`src/rtl/fetch_stage.sv`:
```
// Instruction fetch stage: issues fetch addresses to the instruction cache,
// tracks the single outstanding request, absorbs cache misses, decode
// back-pressure and branch/jump redirects, and owns the IF/ID register.
//
// Handshake contract with the cache: the value on icache_addr at a rising
// edge is the request. Its word shows up on icache_inst in the first later
// cycle that has icache_stall=0. While icache_stall=1, icache_addr always
// shows the missed address (req_pc), so the refill logic sees a stable
// request. IF/ID is held whenever hazard_stall=1 and nothing higher
// priority (redirect, kill, miss bubble) overrides it.
module fetch_stage #(
  parameter logic [31:0] RESET_PC = 32'h0000_0000
) (
  input  logic        clk,
  input  logic        rst,
  output logic [31:0] icache_addr,
  input  logic [31:0] icache_inst,
  input  logic        icache_stall,
  input  logic        hazard_stall,
  input  logic        redirect_valid,
  input  logic [31:0] redirect_pc,
  output logic        if_id_valid,
  output logic [31:0] if_id_pc,
  output logic [31:0] if_id_pc4,
  output logic [31:0] if_id_inst,
  output logic [31:0] perf_fetch_cnt,
  output logic [31:0] perf_stall_cnt,
  output logic [1:0]  fsm_state
);

  typedef enum logic [1:0] {
    ST_BOOT  = 2'd0,
    ST_FETCH = 2'd1,
    ST_KILL  = 2'd2
  } state_t;

  state_t      state, state_nx;
  logic [31:0] pc_f, pc_f_nx;
  logic [31:0] req_pc, req_pc_nx;
  logic        req_valid, req_valid_nx;
  logic [31:0] tgt, tgt_nx;
  logic        id_load;
  logic        id_clear;
  logic        resp;
  logic [31:0] redir;

  // Redirect targets are word addresses; the low two bits are dropped.
  assign redir     = redirect_pc & 32'hFFFF_FFFC;
  assign resp      = req_valid & ~icache_stall;
  assign fsm_state = state;

  // Next-state, next-request and cache address selection, in priority order:
  // redirect, kill drain, cache stall, boot, hazard replay, normal advance.
  always_comb begin
    state_nx     = state;
    pc_f_nx      = pc_f;
    req_pc_nx    = req_pc;
    req_valid_nx = req_valid;
    tgt_nx       = tgt;
    icache_addr  = pc_f;
    id_load      = 1'b0;
    id_clear     = 1'b0;

    if (redirect_valid && icache_stall) begin
      // Cannot re-aim the cache mid-refill: remember the target and wait.
      tgt_nx      = redir;
      id_clear    = 1'b1;
      state_nx    = ST_KILL;
      icache_addr = req_pc;
    end else if (redirect_valid) begin
      // Whatever response arrives this cycle belongs to the wrong path.
      icache_addr  = redir;
      req_pc_nx    = redir;
      req_valid_nx = 1'b1;
      pc_f_nx      = redir + 32'd4;
      id_clear     = 1'b1;
      state_nx     = ST_FETCH;
    end else if (state == ST_KILL) begin
      if (icache_stall) begin
        icache_addr = req_pc;
      end else begin
        // Stale refill word is dropped; issue the deferred target.
        icache_addr  = tgt;
        req_pc_nx    = tgt;
        req_valid_nx = 1'b1;
        pc_f_nx      = tgt + 32'd4;
        state_nx     = ST_FETCH;
      end
    end else if (icache_stall) begin
      icache_addr = req_pc;
      // Insert a bubble unless decode wants IF/ID held anyway.
      if (state == ST_FETCH && !hazard_stall) begin
        id_clear = 1'b1;
      end
    end else if (state == ST_BOOT) begin
      icache_addr  = pc_f;
      req_pc_nx    = pc_f;
      req_valid_nx = 1'b1;
      pc_f_nx      = pc_f + 32'd4;
      state_nx     = ST_FETCH;
    end else if (hazard_stall || !resp) begin
      // Decode is full: drop the response and ask for the same word again.
      icache_addr = req_pc;
    end else begin
      icache_addr = pc_f;
      req_pc_nx   = pc_f;
      pc_f_nx     = pc_f + 32'd4;
      id_load     = 1'b1;
    end
  end

  // FSM and request tracking registers.
  always_ff @(posedge clk or posedge rst) begin
    if (rst) begin
      state     <= ST_BOOT;
      pc_f      <= RESET_PC;
      req_pc    <= 32'd0;
      req_valid <= 1'b0;
      tgt       <= 32'd0;
    end else begin
      state     <= state_nx;
      pc_f      <= pc_f_nx;
      req_pc    <= req_pc_nx;
      req_valid <= req_valid_nx;
      tgt       <= tgt_nx;
    end
  end

  // IF/ID pipeline register: a clear always wins over a load.
  always_ff @(posedge clk or posedge rst) begin
    if (rst) begin
      if_id_valid <= 1'b0;
      if_id_pc    <= 32'd0;
      if_id_pc4   <= 32'd0;
      if_id_inst  <= 32'd0;
    end else if (id_clear) begin
      if_id_valid <= 1'b0;
    end else if (id_load) begin
      if_id_valid <= 1'b1;
      if_id_pc    <= req_pc;
      if_id_pc4   <= req_pc + 32'd4;
      if_id_inst  <= icache_inst;
    end
  end

  // Performance counters; both wrap naturally at 2^32.
  always_ff @(posedge clk or posedge rst) begin
    if (rst) begin
      perf_fetch_cnt <= 32'd0;
      perf_stall_cnt <= 32'd0;
    end else begin
      if (id_load) begin
        perf_fetch_cnt <= perf_fetch_cnt + 32'd1;
      end
      if (icache_stall) begin
        perf_stall_cnt <= perf_stall_cnt + 32'd1;
      end
    end
  end

endmodule

```
`config.mk`:
```
export PLATFORM = asap7
export DESIGN_NAME = fetch_stage
export DESIGN_NICKNAME = d
export VERILOG_FILES = /design/src/rtl/fetch_stage.sv
export SDC_FILE = /design/constraint.sdc
export NUM_CORES = 1
export LEC_CHECK = 0
export BUFFER_PORTS_ARGS = -buffer_cell BUFx2_ASAP7_75t_R
export CAP_MARGIN = 20
export CELL_PAD_IN_SITES_DETAIL_PLACEMENT = 1
export CELL_PAD_IN_SITES_GLOBAL_PLACEMENT = 1
export CORE_UTILIZATION = 46
export CORNER = BC
export CTS_CLUSTER_DIAMETER = 10
export CTS_CLUSTER_SIZE = 8
export DETAILED_ROUTE_END_ITERATION = 16
export PLACE_DENSITY = 0.93
export SLEW_MARGIN = 20
export SYNTH_ARGS = -nofsm -noshare
export SYNTH_HDL_FRONTEND = slang
export SYNTH_SLANG_ARGS = --single-unit
```
`constraint.sdc`:
```
# times in ps, capacitances in fF
create_clock -name clk -period 640 [get_ports clk]
set_input_delay 128 -clock clk [delete_from_list [all_inputs] [get_ports clk]]
set_output_delay 128 -clock clk [all_outputs]
set_load 0.5 [all_outputs]
```
==> out/qor_table.md, run 1 <==
| Stage | Metric | Reported |
| --- | --- | --- |
| run status | Run status | finished, final reports clean |
| critical path | Crit path buf inv count | 1 |
| min path | Endpoint of the worst hold path | if_id_pc4[29] |
| yosys | Distinct cells, synth | 39 |
| finish | Register area | 96.29 µm² |
| sta | Post-route clock period utilization | 0.8339 |
| power | Fraction of power consumed by sequential logic | 0.358 |
| critical path | R2R Path End | pc_f[16] |
| yosys | Yosys synthesis warning count | 1 |
| finish | NumNets Final | 2041 |
| finish | Fraction of final layout cells sized beyond drive strength 1 | 0.3820 |
| yosys | FFs w/ async S/R, synth | 1.000 |
| clock network | Clock tree from TritonCTS | built |
| sta | Max Transition Viols Final | 0 |
| power | Sw power | 622.9 µW |
| finish | Relative area change from synthesis to final layout | 19.39% |
| floorplan | I/O pins | 264 |
| critical path | Critical path's top delay family | compound AO/OA/AOI/OAI gates |
| power | Switching part of the total | 0.2941 |
| critical path | FF-to-FF path depth | 8 |
| yosys | Top FF cell, synth | DFFASRHQNx1 |
| clock network | Number of buffers on the longest clock path | 3 |
| global route | Pin count of the biggest net entering global routing | 77 |
| global route | Vias in the first global route | 15030 |
| global route | First-pass GRT wire length | 8543 µm |
| yosys | Number of synthesized register bits | 254 |
| critical path | R2r startpoint | fsm_state[1] |
| power | Internal Pwr Total | 1495 µW |
| floorplan | Starting density of the core | 0.4653 |
| yosys | Portion of the post-synthesis area used by sequential elements | 0.4525 |
| flow run | Max-cap violation count | 0 |
| sta | Unrepaired setup endpoints after global routing | no |
| finish | Final Instance Count excl. Fillers | 2132 |
| clock network | Count of buffers added by post-CTS timing repair for setup | 0 |
| power | Power Total | 2118 µW |
| critical path | Critical path arrival | 406 ps |
| global route | Global-route total usage across every layer | 0.1199 |
| clock network | Cts hold-fix bufs | 0 |
| yosys | Top cells by area, synth | DFFASRHQNx1 (45%), OA21x2 (5.6%), AO21x1 (4.6%) |
| clock network | Clock tree root driver cell | BUFx8 |
| global route | GRT Residual Overflow | 0 |
| floorplan | Site row count | 79 |
| min path | Worst hold start | if_id_pc4[29] |
| routing | DRC violation count after routing | 0 |
| sta | Setup violations, final | 0 |
| critical path | Worst Setup Start Kind | register |
| routing | Via density per instance | 7.541 |
| floorplan | Core Box Area | 457.3 µm² |
| yosys | Gate Count Post-Synth | 1510 |
| sta | Setup TNS Final | 0 ps |
| floorplan | Vertical die dimension | 23.51 µm |
| placed design | HPWL after detailed placement | 4162 µm |
| clock network | Clk sinks | 254 |
| critical path | Critical path start-end classification | reg -> out |
| yosys | Post-synth top area share | 0.4525 |
| yosys | Mapped cell area | 212.8 µm² |
| floorplan | Die footprint | 552.5 µm² |
| sta | Slew at the pin with the worst max-slew slack | 189.7 ps |
| placed design | Port bufs | 261 |
| floorplan | Die outline width | 23.51 µm |
| sta | Highest achievable clock rate | 1.874 GHz |
| critical path | Critical path fanouts, max | 28 |
| clock network | Num CTS Buffers | 37 |
| finish | Number of inserted diodes | 0 |
| critical path | Setup slack, reg-to-reg | 187 ps |
| routing | Number of design-rule violations left by the first detailed-router iteration | 296 |
| finish | Filler instances | 3152 |
| critical path | Capturing element type of the critical path | primary output |
| sta | Min cycle time layout | 533.7 ps |
| sta | Hold Violations, Final | 0 |
| sta | Worst max-slew margin expressed relative to the limit | 0.4073 |
| yosys | Average cell area after synthesis | 0.1409 µm² |
| power | Leak pwr | 0.1319 µW |
| yosys | Biggest area consumer among synthesized cells | DFFASRHQNx1 |
| critical path | Delay contributed by the slowest stage of the critical path | 93 ps |
| placed design | Routability congestion estimate | 0.6055 |
| critical path | Cell-by-cell listing of the critical path | NAND2x1, AO21x1, NAND2x1, OA211x2, OA21x2, OR2x2, AO21x1, BUFx2 |
| clock network | Clk Latency, worst-skew pair | 68 ps |
| yosys | Ranking of synthesized cells by instance count | DFFASRHQNx1 (254), INVx1 (205), OA21x2 (116), AO21x1 (111), NAND2x1 (109) |
| critical path | Start point of the critical path | fsm_state[1] |
| clock network | Post-CTS clock slew at the launch and capture registers of the worst setup and hold paths | 8 ps |
| finish | Area taken by multi-input logic gates | 99.32 µm² |
| power | Ratio of total power to cell area | 8338 mW/mm² |
| critical path | Required time at the endpoint of the critical path | 512 ps |
| routing | First-pass detailed-route iteration total | 4 |
| clock network | H-tree Lvls | 2 |
| min path | Hold crit path type | reg -> reg |
| yosys | Most common cell in the synthesized netlist | DFFASRHQNx1 |
| routing | Number of vias after detailed routing | 16080 |
| sta | Worst Skew | 6.967 ps |
| placed design | Placed insts | 2091 |
| power | Worst vdd ir | 0.005014 V |
| routing | Drt wl/cell | 2.649 µm |
| power | Clock share of power | 0.373 |
| critical path | Critical-path cell with the highest stage delay | DFFASRHQNx1 |
| clock network | Count of instances resized after the clock tree is built | 0 |
| min path | Cell count of the worst hold path | 1 |
| power | Proportion of power drawn by combinational gates | 0.269 |
| routing | Antenna violation net count after detailed routing | 0 |
| routing | Drt total wl | 5647 µm |
[metal layers]
layer / vias to the layer above / wire length, µm / global-route usage / part of all wire
M3: 1198 / 2867 / 0.2570 / 0.51
M6: 0 / 0 / 0 / 0
M2: 9016 / 1840 / 0.2626 / 0.33
M4: 194 / 743 / 0.03928 / 0.13
M1: 5669 / - / - / -
M5: 0 / 196 / 0.02652 / 0.035
M7: - / 0 / 0 / 0
[worst max path at each step]
stage | end | slack [ps] | depth (start not counted)
2_1_floorplan | fsm_state[0] | 29 | 1
3_3_place_gp | icache_addr[19] | 135 | 7
3_5_place_dp | icache_addr[19] | 131 | 7
4_1_cts | icache_addr[24] | 114 | 8
5_1_grt | icache_addr[19] | 101 | 8
6_report | icache_addr[18] | 106 | 8
[worst register-to-register path, delay by kind of cell, from the launching register on]
family          cells  stage delay (ps)
compound gates      3              110
buf+inv             2               49
flops               1               96
simple gates        3              179
[cell usage in the layout, fill, tap and decap left out, types with 36 or more instances in the layout]
master	count
AND2x2	83
AO21x1	111
BUFx16f	36
BUFx2	261
DFFASRHQNx1	254
INVx1	204
NAND2x1	108
NOR2x1	50
OA211x2	50
OA21x2	116
OR2x2	78
OR3x1	55
OR4x1	36
TIEHIx1	254
XNOR2x2	50
[sequential cells by signal, summed over array words and instances (netlist names), 2 cells and up]
| name | flops |
|---|---|
| if_id_inst | 32 |
| if_id_pc | 32 |
| perf_fetch_cnt | 32 |
| perf_stall_cnt | 32 |
| req_pc | 32 |
| if_id_pc4 | 30 |
| pc_f | 30 |
| tgt | 30 |
| fsm_state | 2 |
[area by class of cell]
cell class                      instances  share of cell area
Multi-Input combinational cell        938              0.3910
Sequential cell                       254              0.3791
Timing Repair Buffer                  281             0.08478
Clock buffer                           40             0.04707
Tie cell                              254             0.04374
Inverter                              206             0.03564
Tap cell                              158             0.01814
Clock inverter                          1           0.0005740
[stage by stage]
stage          instance area [µm²]  hold WS, ps    util  worst slack [ps]
2_1_floorplan                223.8        38.09       -             28.60
3_3_place_gp                 241.3        39.85  0.5276             134.9
5_1_grt                      254.0        41.77  0.5555             100.6
6_report                     254.0        40.29  0.5555             106.3
3_5_place_dp                 241.9        40.29  0.5290             131.4
4_1_cts                      254.0        40.51  0.5555             113.7
[logic make-up (layout without fill, tap and decap cells)]
group | count (synthesis) | in the layout | share of synthesized area
XOR/XNOR | 73 | 73 | 0.05509
flip-flops | 254 | 254 | 0.4525
buffers and inverters | 317 | 528 | 0.08134
other | 1 | 254 | 0.0002056
AO/OA/AOI/OAI | 375 | 375 | 0.1983
AND/OR/NAND/NOR | 490 | 490 | 0.2125
[power by group through the flow]
stage                     clock (µW)  sequential [µW]  combinational, µW
final                            790              759                569
after global routing             818              765                596
after CTS                        795              758                570
after detailed placement           0              765                565
after global placement             0              760                553
after floorplan                    0              744                427
Note: power is estimated with default switching activity, not from simulation.
==> run 2: changes to the inputs <==
Settings changed: CORE_UTILIZATION 46 to 42, PLACE_DENSITY 0.93 to 0.9.
Clock period 640 ps to 430 ps, I/O delays scaled along.
==> run 2 against run 1 <==
Against the previous run:
- count of clock-buffer cells in the layout is 2 lower
- register-to-register slack got worse by 100 ps
- worst hold slack lost 17 ps
- sequential power up 48%
- worst setup slack lost 90 ps
- critical path type unchanged
==> out/qor_table.md, run 2 (synthesis results as in run 1) <==
| Stage | Metric | Reported |
| --- | --- | --- |
| critical path | Required time at the endpoint of the critical path | 344 ps |
| critical path | R2r startpoint | req_pc[3] |
| floorplan | Starting density of the core | 0.4226 |
| clock network | Clock tree root driver cell | BUFx8 |
| finish | Fraction of final layout cells sized beyond drive strength 1 | 0.3848 |
| floorplan | Site row count | 83 |
| routing | Number of vias after detailed routing | 16050 |
| clock network | Count of buffers added by post-CTS timing repair for setup | 0 |
| critical path | Critical-path cell with the highest stage delay | AND2x2 |
| finish | Most frequent standard cell in the layout excluding fill and tap cells | BUFx2 |
| sta | Setup TNS Final | 0 ps |
| sta | Hold WS | 23.59 ps |
| sta | Hold Violations, Final | 0 |
| clock network | Num CTS Buffers | 37 |
| floorplan | I/O pins | 264 |
| clock network | Clk sinks | 254 |
| critical path | FF-to-FF path depth | 7 |
| global route | GRT Residual Overflow | 0 |
| floorplan | Core Box Area | 503.4 µm² |
| min path | Hold crit path type | in -> async |
| power | Ratio of total power to cell area | 12150 mW/mm² |
| routing | DR WL M3 | 2798 µm |
| clock network | Number of buffers on the longest clock path | 3 |
| finish | Number of inserted diodes | 0 |
| routing | Drt total wl | 5578 µm |
| critical path | Delay contributed by the slowest stage of the critical path | 61 ps |
| power | Worst vdd ir | 0.005042 V |
| sta | Highest achievable clock rate | 2.418 GHz |
| finish | Final Instance Count excl. Fillers | 2149 |
| critical path | Setup slack, reg-to-reg | 86 ps |
| critical path | Critical path start-end classification | reg -> out |
| sta | Worst max-slew margin expressed relative to the limit | 0.5117 |
| critical path | Start point of the critical path | fsm_state[1] |
| sta | Max Transition Viols Final | 0 |
| sta | Setup violations, final | 0 |
| sta | Post-route clock period utilization | 0.9619 |
| sta | Worst Skew | 6.134 ps |
| finish | Commonest cells after routing, fill and taps aside | BUFx2 (261), DFFASRHQNx1 (254), TIEHIx1 (254), INVx1 (204), OA21x2 (116) |
| floorplan | Die outline width | 24.51 µm |
| floorplan | Die footprint | 600.6 µm² |
| critical path | Termination of the worst setup path | icache_addr[24] |
| critical path | Critical path arrival | 328 ps |
| critical path | Critical path fanouts, max | 34 |
| sta | Slew at the pin with the worst max-slew slack | 156.3 ps |
| critical path | Worst Setup Start Kind | register |
| placed design | Port bufs | 261 |
| finish | Final core utilization | 0.5061 |
| placed design | Placed insts | 2109 |
| clock network | H-tree Lvls | 2 |
| flow run | Max-cap violation count | 0 |
| sta | Min cycle time layout | 413.6 ps |
| routing | Antenna violation net count after detailed routing | 0 |
| global route | Vias in the first global route | 14990 |
| routing | DRC violation count after routing | 0 |
| sta | Unrepaired setup endpoints after global routing | no |
| clock network | Clock tree from TritonCTS | built |
| finish | Relative area change from synthesis to final layout | 19.74% |
| global route | Global-route total usage across every layer | 0.1097 |
| floorplan | Vertical die dimension | 24.51 µm |
| routing | Drt wl/cell | 2.596 µm |
| global route | First-pass GRT wire length | 8332 µm |
| critical path | R2R Path End | if_id_pc4[27] |
| clock network | Post-CTS clock slew at the launch and capture registers of the worst setup and hold paths | 8 ps |
| routing | DRT M2 WL | 1872 µm |
| placed design | Routability congestion estimate | 0.5965 |
| global route | Pin count of the biggest net entering global routing | 104 |
| clock network | Clk Latency, worst-skew pair | 68 ps |
| critical path | Library cell appearing most often on the critical path | AO21x1 |
| placed design | HPWL after detailed placement | 4106 µm |
| routing | Number of design-rule violations left by the first detailed-router iteration | 378 |
| power | Leak pwr | 0.1324 µW |
| routing | M4 Wirelength | 694 µm |
| routing | Via density per instance | 7.468 |
| critical path | Capturing element type of the critical path | primary output |
| finish | NumNets Final | 2053 |
| critical path | Cell-by-cell listing of the critical path | INVx2, AND2x2, OA211x2, OA21x2, AO21x1, AO21x1, BUFx2 |
| clock network | Count of instances resized after the clock tree is built | 0 |
| clock network | Cts hold-fix bufs | 0 |
| routing | First-pass detailed-route iteration total | 4 |
| run status | Run status | finished, final reports clean |
[run 2: changes by cell type in the layout (fill, tap and decap cells not counted)]
cell,before,now
INVx5,0,1
INVx3,1,0
BUFx3,13,21
BUFx6f,5,9
INVx8,1,0
BUFx16f,36,34
[run 2: critical path: cells and delay by family (launching register included)]
kind	cells	cell delay, ps
AO/OA/AOI/OAI	4	99
buffers and inverters	2	47
flip-flops	1	45
AND/OR/NAND/NOR	1	61
[run 2: worst min path at each step]
| stage | start | to | cells after the start |
|---|---|---|---|
| floorplan | if_id_pc4[29] | if_id_pc4[29] | 1 |
| global placement | if_id_pc4[29] | if_id_pc4[29] | 1 |
| detailed placement | pc_f[13] | pc_f[13] | 1 |
| CTS | redirect_pc[15] | tgt[15] | 2 |
| global route | rst | perf_fetch_cnt[24] | 2 |
| finish | rst | perf_fetch_cnt[23] | 2 |
[run 2: final cells by class]
type	instances	area [µm²]
Clock buffer	38	11.31
Fill cell	3308	248.6
Inverter	206	9.083
Multi-Input combinational cell	938	99.32
Sequential cell	254	96.29
Tap cell	166	4.841
Tie cell	254	11.11
Timing Repair Buffer	293	22.82
[run 2: where the power goes]
part / switching, µW / leakage, µW / internal [µW] / total [µW]
Combinational: 394 / 0.0910 / 459 / 854
Clock: 382 / 0.0114 / 734 / 1120
Sequential: 138 / 0.0301 / 987 / 1120
Total: 914 / 0.132 / 2180 / 3090
[run 2: per-stage QoR]
stage | setup WS [ps] | area [µm²] | power [µW]
after floorplan | 56.57 | 223.8 | 1733
after global placement | 67.45 | 242.8 | 1960
after detailed placement | 65.74 | 242.8 | 1980
after CTS | 17.24 | 254.1 | 3103
after global routing | 6.858 | 254.8 | 3191
final | 16.38 | 254.8 | 3095
[run 2: metal layers]
metal	vias to the layer above	part of all wire	track usage
M2	9043	0.34	0.2400
M6	0	0	0
M1	5691	-	-
M7	-	0	0
M5	0	0.038	0.02515
M3	1114	0.50	0.2350
M4	200	0.12	0.03512
==> run 3: changes to the inputs <==
Settings changed: CORE_UTILIZATION 42 to 46, PLACE_DENSITY 0.9 to 0.93, SETUP_SLACK_MARGIN set to 20.0.
Clock period 430 ps to 440 ps, I/O delays scaled along.
==> run 3 against run 2 <==
Against the previous run:
- sequential share of layout area fell by 0.10 points
- worst setup slack improved by 14 ps
- register-to-register slack improved by 5 ps
- critical path depth up 3
- combinational power fell by 2.8%
- via count grew 0.27%
- wire length shrank 1.5%
- flip-flop and latch count unchanged
- clock power barely moved
- power shrank 0.46%
- global-route usage rose by 0.85 points
- largest cell class unchanged
==> out/qor_table.md, run 3 (synthesis results as in run 1) <==
| Stage | Metric | Reported |
| --- | --- | --- |
| run status | Run status | finished, final reports clean |
| sta | Max Transition Viols Final | 0 |
| power | Ratio of total power to cell area | 12060 mW/mm² |
| floorplan | Vertical die dimension | 23.51 µm |
| clock network | Num CTS Buffers | 37 |
| flow run | Max-cap violation count | 0 |
| global route | Global-route total usage across every layer | 0.1182 |
| finish | Most frequent standard cell in the layout excluding fill and tap cells | BUFx2 |
| min path | Hold crit path type | in -> async |
| power | Leak pwr | 0.1334 µW |
| routing | Drt total wl | 5494 µm |
| clock network | Clk Latency, worst-skew pair | 69 ps |
| sta | Highest achievable clock rate | 2.442 GHz |
| critical path | Critical path fanouts, max | 23 |
| critical path | Delay contributed by the slowest stage of the critical path | 45 ps |
| finish | Commonest cells after routing, fill and taps aside | BUFx2 (261), DFFASRHQNx1 (254), TIEHIx1 (254), INVx1 (204), OA21x2 (116) |
| finish | Filler instances | 3104 |
| sta | Setup TNS Final | 0 ps |
| sta | Unrepaired setup endpoints after global routing | no |
| global route | GRT Residual Overflow | 0 |
| global route | Pin count of the biggest net entering global routing | 112 |
| global route | First-pass GRT wire length | 8442 µm |
| placed design | Instance area at placement | 242.9 µm² |
| placed design | Port bufs | 261 |
| clock network | Clock tree root driver cell | BUFx8 |
| routing | First-pass detailed-route iteration total | 4 |
| routing | Number of vias after detailed routing | 16090 |
| floorplan | Starting density of the core | 0.4653 |
| finish | Relative area change from synthesis to final layout | 20.07% |
| critical path | Capturing element type of the critical path | primary output |
| routing | Drt wl/cell | 2.559 µm |
| sta | Setup violations, final | 0 |
| global route | Global-route track usage on M2 | 0.2547 |
| clock network | H-tree Lvls | 2 |
| routing | DRC violation count after routing | 0 |
| power | Power Total | 3080 µW |
| floorplan | Die outline width | 23.51 µm |
| critical path | Start point of the critical path | fsm_state[0] |
| placed design | HPWL after detailed placement | 4102 µm |
| finish | Post-route standard cell area excluding fillers | 255.5 µm² |
| sta | Setup slack of the critical path after layout | 30.44 ps |
| global route | Vias in the first global route | 15150 |
| clock network | Clock tree from TritonCTS | built |
| critical path | Critical-path cell with the highest stage delay | DFFASRHQNx1 |
| floorplan | Core Box Area | 457.3 µm² |
| floorplan | Site row count | 79 |
| sta | Slew at the pin with the worst max-slew slack | 178.2 ps |
| global route | M3 track utilization from global routing | 0.2539 |
| critical path | Worst Setup Start Kind | register |
| sta | Worst max-slew margin expressed relative to the limit | 0.4430 |
| sta | Worst Skew | 6.669 ps |
| clock network | Post-CTS clock slew at the launch and capture registers of the worst setup and hold paths | 8 ps |
| sta | Hold Violations, Final | 0 |
| critical path | Critical path start-end classification | reg -> out |
| finish | Final Instance Count excl. Fillers | 2147 |
| critical path | Critical path arrival | 322 ps |
| routing | Antenna violation net count after detailed routing | 0 |
| floorplan | Die footprint | 552.5 µm² |
| critical path | Cell-by-cell listing of the critical path | BUFx4f, NAND2x1, AO21x1, BUFx3, NAND2x1, OA211x2, OA21x2, AO21x1, AO21x1, BUFx2 |
| critical path | Library cell appearing most often on the critical path | AO21x1 |
| critical path | Required time at the endpoint of the critical path | 352 ps |
| clock network | Number of buffers on the longest clock path | 3 |
| placed design | Setup slack after placement | 51.86 ps |
| placed design | Placed insts | 2105 |
| clock network | Count of buffers added by post-CTS timing repair for setup | 0 |
| clock network | Clk sinks | 254 |
| power | Worst vdd ir | 0.006630 V |
| routing | Via density per instance | 7.495 |
| sta | Post-route clock period utilization | 0.9308 |
| sta | Min cycle time layout | 409.6 ps |
| placed design | Routability congestion estimate | 0.5793 |
| critical path | R2r startpoint | req_pc[2] |
| global route | Most utilized layer in the global route result | M2 |
| finish | Number of inserted diodes | 0 |
| finish | Fraction of final layout cells sized beyond drive strength 1 | 0.3866 |
| finish | NumNets Final | 2056 |
| global route | GRT M4 Usage | 0.03969 |
| floorplan | I/O pins | 264 |
| routing | Number of design-rule violations left by the first detailed-router iteration | 392 |
==> run 3: stage by stage <==
stage | utilization | hold WS, ps
4_1_cts | 0.5577 | 31.76
6_report | 0.5587 | 30.79
2_1_floorplan | - | 38.09
5_1_grt | 0.5587 | 27.88
3_5_place_dp | 0.5313 | 41.42
3_3_place_gp | 0.5313 | 39.78
==> run 3: cell type report <==
class | count | area, µm² | area share
Multi-Input combinational cell | 938 | 99.38 | 0.3890
Timing Repair Buffer | 296 | 22.91 | 0.08966
Sequential cell | 254 | 96.29 | 0.3769
Clock buffer | 40 | 11.96 | 0.04680
Inverter | 206 | 9.083 | 0.03556
Tap cell | 158 | 4.607 | 0.01803
Tie cell | 254 | 11.11 | 0.04349
Clock inverter | 1 | 0.1458 | 0.0005707
==> run 3: worst paths after layout <==
| kind | slack, ps | to | depth (start not counted) |
|---|---|---|---|
| worst max-delay path | 30 | icache_addr[26] | 10 |
| worst max register to register | 91 | if_id_pc4[27] | 7 |
| min in group clk | 35 | tgt[31] | 2 |
| max in group asynchronous | 259 | if_id_pc4[5] | 4 |
| worst min-delay path | 31 | perf_fetch_cnt[30] | 2 |
| worst min register to register | 43 | if_id_pc4[29] | 1 |
==> run 3: routing by layer <==
layer	wire length, µm	vias to the layer above
M1	-	5699
M4	660	210
M6	0	0
M5	198	0
M7	0	-
M2	1814	9027
M3	2820	1156
==> run 3: timing repair <==
item / CTS / global route
setup endpoints to repair: 0 / 3
hold buffers: 0 / 0
gates resized for setup: 0 / 3
==> run 3: critical path: cells and delay by family, from the launching register on <==
family,cells,cell delay [ps]
AOI/OAI and AO/OA,5,100
buffers and inverters,3,67
and+or+nand+nor,2,27
DFF,1,45
==> run 3: power breakdown <==
group          switching, µW  internal, µW  leakage (µW)  total, µW
Combinational            382           448        0.0912        830
Sequential               136           965        0.0301       1100
Clock                    387           763        0.0121       1150
Total                    905          2180         0.133       3080
